`config.mk`:
```
export PLATFORM = asap7
export DESIGN_NAME = div_result_bcd
export DESIGN_NICKNAME = d
export VERILOG_FILES = /design/src/rtl/div_disp_pkg.sv /design/src/rtl/bcd_digit_adjust.sv /design/src/rtl/div_result_bcd.sv
export SDC_FILE = /design/constraint.sdc
export NUM_CORES = 1
export LEC_CHECK = 0
export BUFFER_PORTS_ARGS = -buffer_cell BUFx4_ASAP7_75t_R
export CORE_ASPECT_RATIO = 1.25
export CORE_MARGIN = 0.5
export CORE_UTILIZATION = 50
export CORNER = WC
export CTS_BUF_LIST = BUFx4_ASAP7_75t_R
export CTS_CLUSTER_DIAMETER = 10
export DETAILED_ROUTE_END_ITERATION = 6
export PLACE_DENSITY = 0.7
export REMOVE_ABC_BUFFERS = 1
export SETUP_SLACK_MARGIN = 15.0
export SYNTH_ARGS = -nofsm -noshare
export SYNTH_HDL_FRONTEND = slang
export SYNTH_SLANG_ARGS = --single-unit
export TNS_END_PERCENT = 5
```
`constraint.sdc`:
```
# times in ps, capacitances in fF
create_clock -name clk -period 466 [get_ports clk]
set_input_delay 23.3 -clock clk [delete_from_list [all_inputs] [get_ports clk]]
set_output_delay 23.3 -clock clk [all_outputs]
set_load 0.5 [all_outputs]
```
`src/rtl/div_disp_pkg.sv`:
```
// Shared defaults and state encoding for the divider-result BCD readout.
package div_disp_pkg;

  localparam int DEF_IN_WIDTH = 17;
  localparam int DEF_DIGITS   = 5;
  // One shift-add-3 step per input bit.
  localparam int CONV_CYCLES  = DEF_IN_WIDTH;

  localparam logic [1:0] ST_IDLE    = 2'd0;
  localparam logic [1:0] ST_CONVERT = 2'd1;
  localparam logic [1:0] ST_DONE    = 2'd2;

  typedef enum logic [1:0] {
    IDLE    = ST_IDLE,
    CONVERT = ST_CONVERT,
    DONE    = ST_DONE
  } state_e;

endpackage

```
`src/rtl/bcd_digit_adjust.sv`:
```
// Double-dabble correction for one BCD digit: add 3 when the digit is 5 or more.
module bcd_digit_adjust (
  input  logic [3:0] d_i,
  output logic [3:0] d_o
);

  assign d_o = (d_i >= 4'd5) ? d_i + 4'd3 : d_i;

endmodule

```
`src/rtl/div_result_bcd.sv`:
```
// Converts a signed divider result to sign + BCD magnitude, one bit per clock,
// with a leading-zero blanking mask for the display.
module div_result_bcd
  import div_disp_pkg::*;
#(
  parameter int IN_WIDTH = DEF_IN_WIDTH,
  parameter int DIGITS   = DEF_DIGITS
) (
  input  logic                  clk,
  input  logic                  reset,
  input  logic                  valid_in,
  input  logic [IN_WIDTH-1:0]   value_in,
  output logic                  busy,
  output logic                  valid_out,
  output logic                  sign_out,
  output logic [4*DIGITS-1:0]   bcd_out,
  output logic [DIGITS-1:0]     digit_en,
  output logic                  dropped
);

  localparam int BW = 4 * DIGITS;
  localparam int CW = $clog2(IN_WIDTH + 1);
  localparam logic [CW-1:0] LAST_SHIFT = CW'(IN_WIDTH - 1);

  state_e              state_q, state_d;
  logic                sign_q, sign_d;
  logic [IN_WIDTH-1:0] mag_q, mag_d;
  logic [BW-1:0]       bcd_q, bcd_d;
  logic [CW-1:0]       count_q, count_d;
  logic                sign_out_q, sign_out_d;
  logic [BW-1:0]       bcd_out_q, bcd_out_d;
  logic [DIGITS-1:0]   digit_en_q, digit_en_d;
  logic                valid_out_q, valid_out_d;
  logic                dropped_q, dropped_d;

  logic [BW-1:0]       bcd_adj;
  logic [DIGITS-1:0]   digit_en_w;
  logic                any_nz;

  for (genvar g = 0; g < DIGITS; g++) begin : g_adj
    bcd_digit_adjust u_adj (
      .d_i (bcd_q[4*g +: 4]),
      .d_o (bcd_adj[4*g +: 4])
    );
  end

  // A digit is shown if it or any more significant digit is nonzero; units always shown.
  always_comb begin
    any_nz     = 1'b0;
    digit_en_w = '0;
    for (int i = DIGITS - 1; i >= 0; i--) begin
      any_nz        = any_nz | (bcd_q[4*i +: 4] != 4'd0);
      digit_en_w[i] = any_nz;
    end
    digit_en_w[0] = 1'b1;
  end

  // NOTE: every _d gets a default before the case so no path leaves it unassigned (no latch).
  always_comb begin
    state_d     = state_q;
    sign_d      = sign_q;
    mag_d       = mag_q;
    bcd_d       = bcd_q;
    count_d     = count_q;
    sign_out_d  = sign_out_q;
    bcd_out_d   = bcd_out_q;
    digit_en_d  = digit_en_q;
    valid_out_d = 1'b0;
    dropped_d   = valid_in && (state_q != IDLE);
    case (state_q)
      IDLE: begin
        if (valid_in) begin
          sign_d  = value_in[IN_WIDTH-1];
          // Unsigned magnitude: the most negative input maps to 2^(IN_WIDTH-1) without overflow.
          mag_d   = value_in[IN_WIDTH-1] ? (~value_in + 1'b1) : value_in;
          bcd_d   = '0;
          count_d = '0;
          state_d = CONVERT;
        end
      end
      CONVERT: begin
        bcd_d   = {bcd_adj[BW-2:0], mag_q[IN_WIDTH-1]};
        mag_d   = {mag_q[IN_WIDTH-2:0], 1'b0};
        count_d = count_q + 1'b1;
        if (count_q == LAST_SHIFT) begin
          state_d = DONE;
        end
      end
      DONE: begin
        sign_out_d  = sign_q;
        bcd_out_d   = bcd_q;
        digit_en_d  = digit_en_w;
        valid_out_d = 1'b1;
        state_d     = IDLE;
      end
      default: state_d = IDLE;
    endcase
  end

  // NOTE: non-blocking assignments here so every register samples pre-edge values.
  always_ff @(posedge clk) begin
    if (!reset) begin
      state_q     <= IDLE;
      sign_q      <= 1'b0;
      mag_q       <= '0;
      bcd_q       <= '0;
      count_q     <= '0;
      sign_out_q  <= 1'b0;
      bcd_out_q   <= '0;
      digit_en_q  <= '0;
      valid_out_q <= 1'b0;
      dropped_q   <= 1'b0;
    end else begin
      state_q     <= state_d;
      sign_q      <= sign_d;
      mag_q       <= mag_d;
      bcd_q       <= bcd_d;
      count_q     <= count_d;
      sign_out_q  <= sign_out_d;
      bcd_out_q   <= bcd_out_d;
      digit_en_q  <= digit_en_d;
      valid_out_q <= valid_out_d;
      dropped_q   <= dropped_d;
    end
  end

  assign busy      = (state_q != IDLE);
  assign valid_out = valid_out_q;
  assign sign_out  = sign_out_q;
  assign bcd_out   = bcd_out_q;
  assign digit_en  = digit_en_q;
  assign dropped   = dropped_q;

endmodule

```
== After elaboration in Yosys (flattened, before gate mapping) ==
Index checks and enable logic that the tools add are counted.
Word-level totals
  register bits after elaboration: 73
  bits in latches: 0
  memory bits (writable): 0
  memory bits (read-only): 0
  input bits: 20
  memories kept: 0
Cells by class
  add/sub/neg operators: 7
  multiply operators: 0
  div/mod/pow operators: 0
  $lt $le $gt $ge: 5
  eq/ne operators: 5
  shift operators: 0
  multiplexer cells: 16
  bitwise logic cells: 4
  reduce and logical (&&, ||, !) cells: 11
Operator list (number)
  20-bit one-hot mux with 2 select lines: 1
  17-bit 2-to-1 mux: 2
  17-bit one-hot mux with 2 select lines: 1
  4-bit by 3-bit greater-or-equal comparator with 1-bit output, second input constant: 5
  20-bit 2-to-1 mux: 1
  17-bit by 1-bit adder with 17-bit output, second input constant: 1
  17-bit NOT: 1
  4-bit by 2-bit adder with 4-bit output, second input constant: 4
  4-bit 2-to-1 mux: 4
  4-bit nonzero test: 4
  5-bit one-hot mux with 2 select lines: 1
  2-bit AND reduction: 3
  5-bit by 1-bit adder with 5-bit output, second input constant: 1
  5-bit equality test, second input constant: 1
  5-bit 2-to-1 mux: 1
  2-bit 2-to-1 mux: 2
  2-bit != test, second input constant: 2
  2-bit one-hot mux with 2 select lines: 1
  2-bit nonzero test: 2
  3-bit by 2-bit adder with 3-bit output, second input constant: 1
  3-bit 2-to-1 mux: 1
  1-bit OR: 3
  2-bit by 1-bit equality test with 1-bit output, second input constant: 1
  2-bit equality test, second input constant: 1
  3 further kinds: 3

== Depth between registers and ports, before layout ==
  word-level depth: 5
  gate-level depth with buffers: 7
  mapped depth without buffers: 5

== Modules after synthesis ==
A second synthesis with hierarchy kept.
Second synthesis, totals
  cell total of the unflattened synthesis: 488
  area, all modules: 60.157 um^2
By module, submodules not included
  div_result_bcd: instances 1, cells an instance 423, area an instance 53.742 um^2, sequential area each 21.287 um^2
  bcd_digit_adjust: instances 5, cells an instance 13, area an instance 1.283 um^2, sequential area each 0.000 um^2

== Worst setup path before layout ==
OpenSTA, ideal clock, no wires.
  path type: flip-flop to flip-flop
  from: register state_q[1]
  to: register mag_q[10]
  library setup time: 29.9 ps
  arrival time: 349.3 ps
  required time: 436.1 ps
  slack: 86.8 ps
  stages on the path, launching flop included: 7
  path buffers: 3
  period minus slack after synthesis: 379.2 ps
  path through: DFFHQNx1 > BUFx2 > OAI21x1 > BUFx2 > BUFx2 > AO221x1 > AOI21x1
On the way
  word-level cells in the longest chain between the ends: 3
  elaborated cells between the ends (all ways): 6
  classes of those cells: 2 x eq/ne; 1 x mux; 3 x reduce/logical
RTL lines
  start: declaration: RTL line div_result_bcd.sv:25  | state_e state_q, state_d;
  start signal: assignment: RTL line div_result_bcd.sv:114  | state_q <= state_d;
  2-bit by 1-bit equality test with 1-bit output / 2-bit zero test (equally long branches): RTL line div_result_bcd.sv:70  | case (state_q)
  2-bit nonzero test (no line) / 2-bit != test (equally long branches)
  2-bit AND reduction (no line)
  end signal: assignment: RTL line div_result_bcd.sv:116  | mag_q <= mag_d;
  end: declaration: RTL line div_result_bcd.sv:27  | logic [IN_WIDTH-1:0] mag_q, mag_d;
Parallel ways exist; a longest one is shown, timed or not.
A chain may end at the register's enable or synchronous reset.

== Final worst setup path ==
  from: register state_q[0]
  to: register mag_q[13]
The elaborated chain is that of the path after synthesis.

==> qor.yml <==
ys_warn_count: 1
final_util: 0.554
drc: 0
post-route-period-util: 0.885
first_iter_violations: 90
die_h_um: 13.0
via_per_inst: 6.77
worstPathArrival_ps: 500
cts_htree_levels: 3
wl_m2_um: 403
first_global_vias: 3709
syn_area_um2: 58.0
cts_tree: "done"
rsz0062_at_grt: "no"
areaGrowthSynthToFinish_pct: 8.47
cts-root-buf: "BUFx4"
clockBufferDepth: 2
post_cts_resized: 0
core_um2: 114
period_minus_slack_ps: 413
drv_cap: 0
layout-drive-gt1-share: 0.387
synthArstFlopShare: 0
ioPinCount: 49
final_nets: 498
clk_pin_slew_worst_paths_ps: 35
synth.distinct_cells: 32
nFillCells: 611
max_clock_freq_mhz: 2420
clock_latency_ps: 90
place_inst: 551
cts_inserted_buffers: 9
placed_cell_area_um2: 61.2
yosys_most_used_dff: "DFFHQNx1"
hold_path.class: "in -> reg"
dp_hpwl_um: 698
dr_total_vias: 3866
slew_headroom: 0.550
yosys_register_bits: 73
worst_setup_path_end_kind: "register"
worst_pin_slew_ps: 144
grt_pass1_wl_um: 1630
port_buffers: 48
wl_m4_um: 48
n_antenna_cell: 0
setup_tns_ps: 0
finalHoldViolations: 0
critPathRequiredTime_ps: 553
synth_xor_area_frac: 0.0442
syn_area_per_cell_um2: 0.123
postCtsSetupBuffers: 0
setup-violations-final: 0
report.final.slew_viol_count: 0
synthSimpleGateAreaFrac: 0.167
fin_skew_ps: 6.07
cts_hold_buffers: 3
seq_area_frac_synth: 0.367
core.rowCount: 44
hold_slack_ps: 4.71
syn_inst: 472
routed-wl-m3_um: 485
max-vdd-ir-drop_uv: 1450
grt_use_total: 0.0905
criticalPathCategory: "reg -> reg"
grt_max_degree: 32
place_congestion: 0.531
status: "complete, no violations"
wl_per_cell_um: 1.68
synth_fa_ha_area_frac: 0
dieArea_um2: 139
finalInstanceArea_um2: 62.9
p_per_area_nw_per_um2: 4360
firstDrtPassIters: 4
cts.sinks: 73
worst-path-max-fanout: 16
gr-total-overflow: 0
p_leak_nw: 852
initial_core_util: 0.511
synth_comb_area_leader: "compound AO/OA/AOI/OAI gates"
die_w_um: 10.6
top_layer: "M5"
critPathLaunchType: "register"
ant_nets: 0
synth_compound_area_frac: 0.283
detail_route.wirelength_um: 957
final_cells: 571
==> placed cells by master (no fill, tap or decap) <==
cell type   n
DFFHQNx1   73
INVx1      62
BUFx4      59
OA211x2    36
OA21x2     28
AO21x1     28
NAND2x1    27
AND3x1     15
BUFx2      15
XNOR2x2    14
OR3x1      14
AO32x1     13
AOI21x1    12
AO221x1    11
AND2x2     10
OAI21x1    10
OR2x2       9
OAI22x1     7
NOR2x1      7
AND4x1      6
OR4x1       6
INVx2       5
BUFx3       3
OR5x1       2
OR4x2       2
XOR2x2      2
NAND3x1     2
AND2x4      1
AND5x1      1
OR2x4       1
OR5x2       1
OA31x2      1
==> final cells by class <==
class                      instances  area [um^2]  area share
timing repair buffer              66         6.25      0.0994
clock buffer                      11         1.12      0.0178
clock inverter                     5        0.292     0.00463
tap                               88         2.57      0.0408
multi-input combinational        266         28.7       0.456
inverter                          62         2.71      0.0431
sequential                        73         21.3       0.338
==> per-stage QoR <==
stage	setup WS, ps	total power, mW
3_5_place_dp	57.1	0.196
2_1_floorplan	-114	0.185
4_1_cts	50.8	0.276
5_1_grt	32.2	0.282
3_3_place_gp	62.4	0.196
6_report	53.4	0.274
==> metal layers <==
| metal | up-vias | GRT usage |
|---|---|---|
| M5 | 0 | 0.0239 |
| M7 | - | 0 |
| M4 | 26 | 0.0195 |
| M6 | 0 | 0 |
| M3 | 137 | 0.190 |
| M1 | 1607 | - |
| M2 | 2096 | 0.204 |
==> synth_stat cells, types with 7 or more instances <==
cell type | count | area share
AND2x2 | 10 | 0.015
AND3x1 | 15 | 0.023
AO21x1 | 28 | 0.042
AO221x1 | 11 | 0.028
AO32x1 | 13 | 0.026
AOI21x1 | 12 | 0.024
BUFx2 | 67 | 0.084
DFFHQNx1 | 73 | 0.37
INVx1 | 62 | 0.047
NAND2x1 | 27 | 0.041
NOR2x1 | 7 | 0.011
OA211x2 | 36 | 0.072
OA21x2 | 28 | 0.049
OAI21x1 | 10 | 0.020
OAI22x1 | 7 | 0.018
OR2x2 | 9 | 0.014
OR3x1 | 14 | 0.021
XNOR2x2 | 14 | 0.039
==> worst max-delay path: stages, from the launching register on <==
cell	delay, ps
DFFHQNx1	85
INVx1	65
OA21x2	96
BUFx3	63
OA21x2	40
AND3x1	40
NOR2x1	18
==> worst paths after layout <==
path	start	to	slack (ps)	cells past startpoint
worst max register to register	state_q[0]	mag_q[13]	53	6
worst min register to register	mag_q[16]	bcd_q[0]	79	1
worst max-delay path	state_q[0]	mag_q[13]	53	6
worst min-delay path	reset	bcd_q[19]	5	2
==> registers in the layout, summed over array words and instances, names as in the netlist <==
name / cells
state_q: 2
bcd_out: 20
mag_q: 17
valid_out: 1
digit_en: 5
count_q: 5
bcd_q: 20
sign_q: 1
dropped: 1
sign_out: 1
==> where the power goes <==
| part | switching, mW | leakage [nW] | total (mW) | internal [mW] |
|---|---|---|---|---|
| clock | 0.0478 | 21.7 | 0.0831 | 0.0353 |
| combinational | 0.0186 | 642 | 0.0378 | 0.0185 |
| sequential | 0.00261 | 188 | 0.153 | 0.151 |
| total | 0.0690 | 852 | 0.274 | 0.204 |
==> logic make-up after synthesis <==
family,after synthesis
compound gates,146
buf+inv,133
flops,73
simple gates,104
xor+xnor,16
No activity file was read; power rests on OpenSTA's default activity.
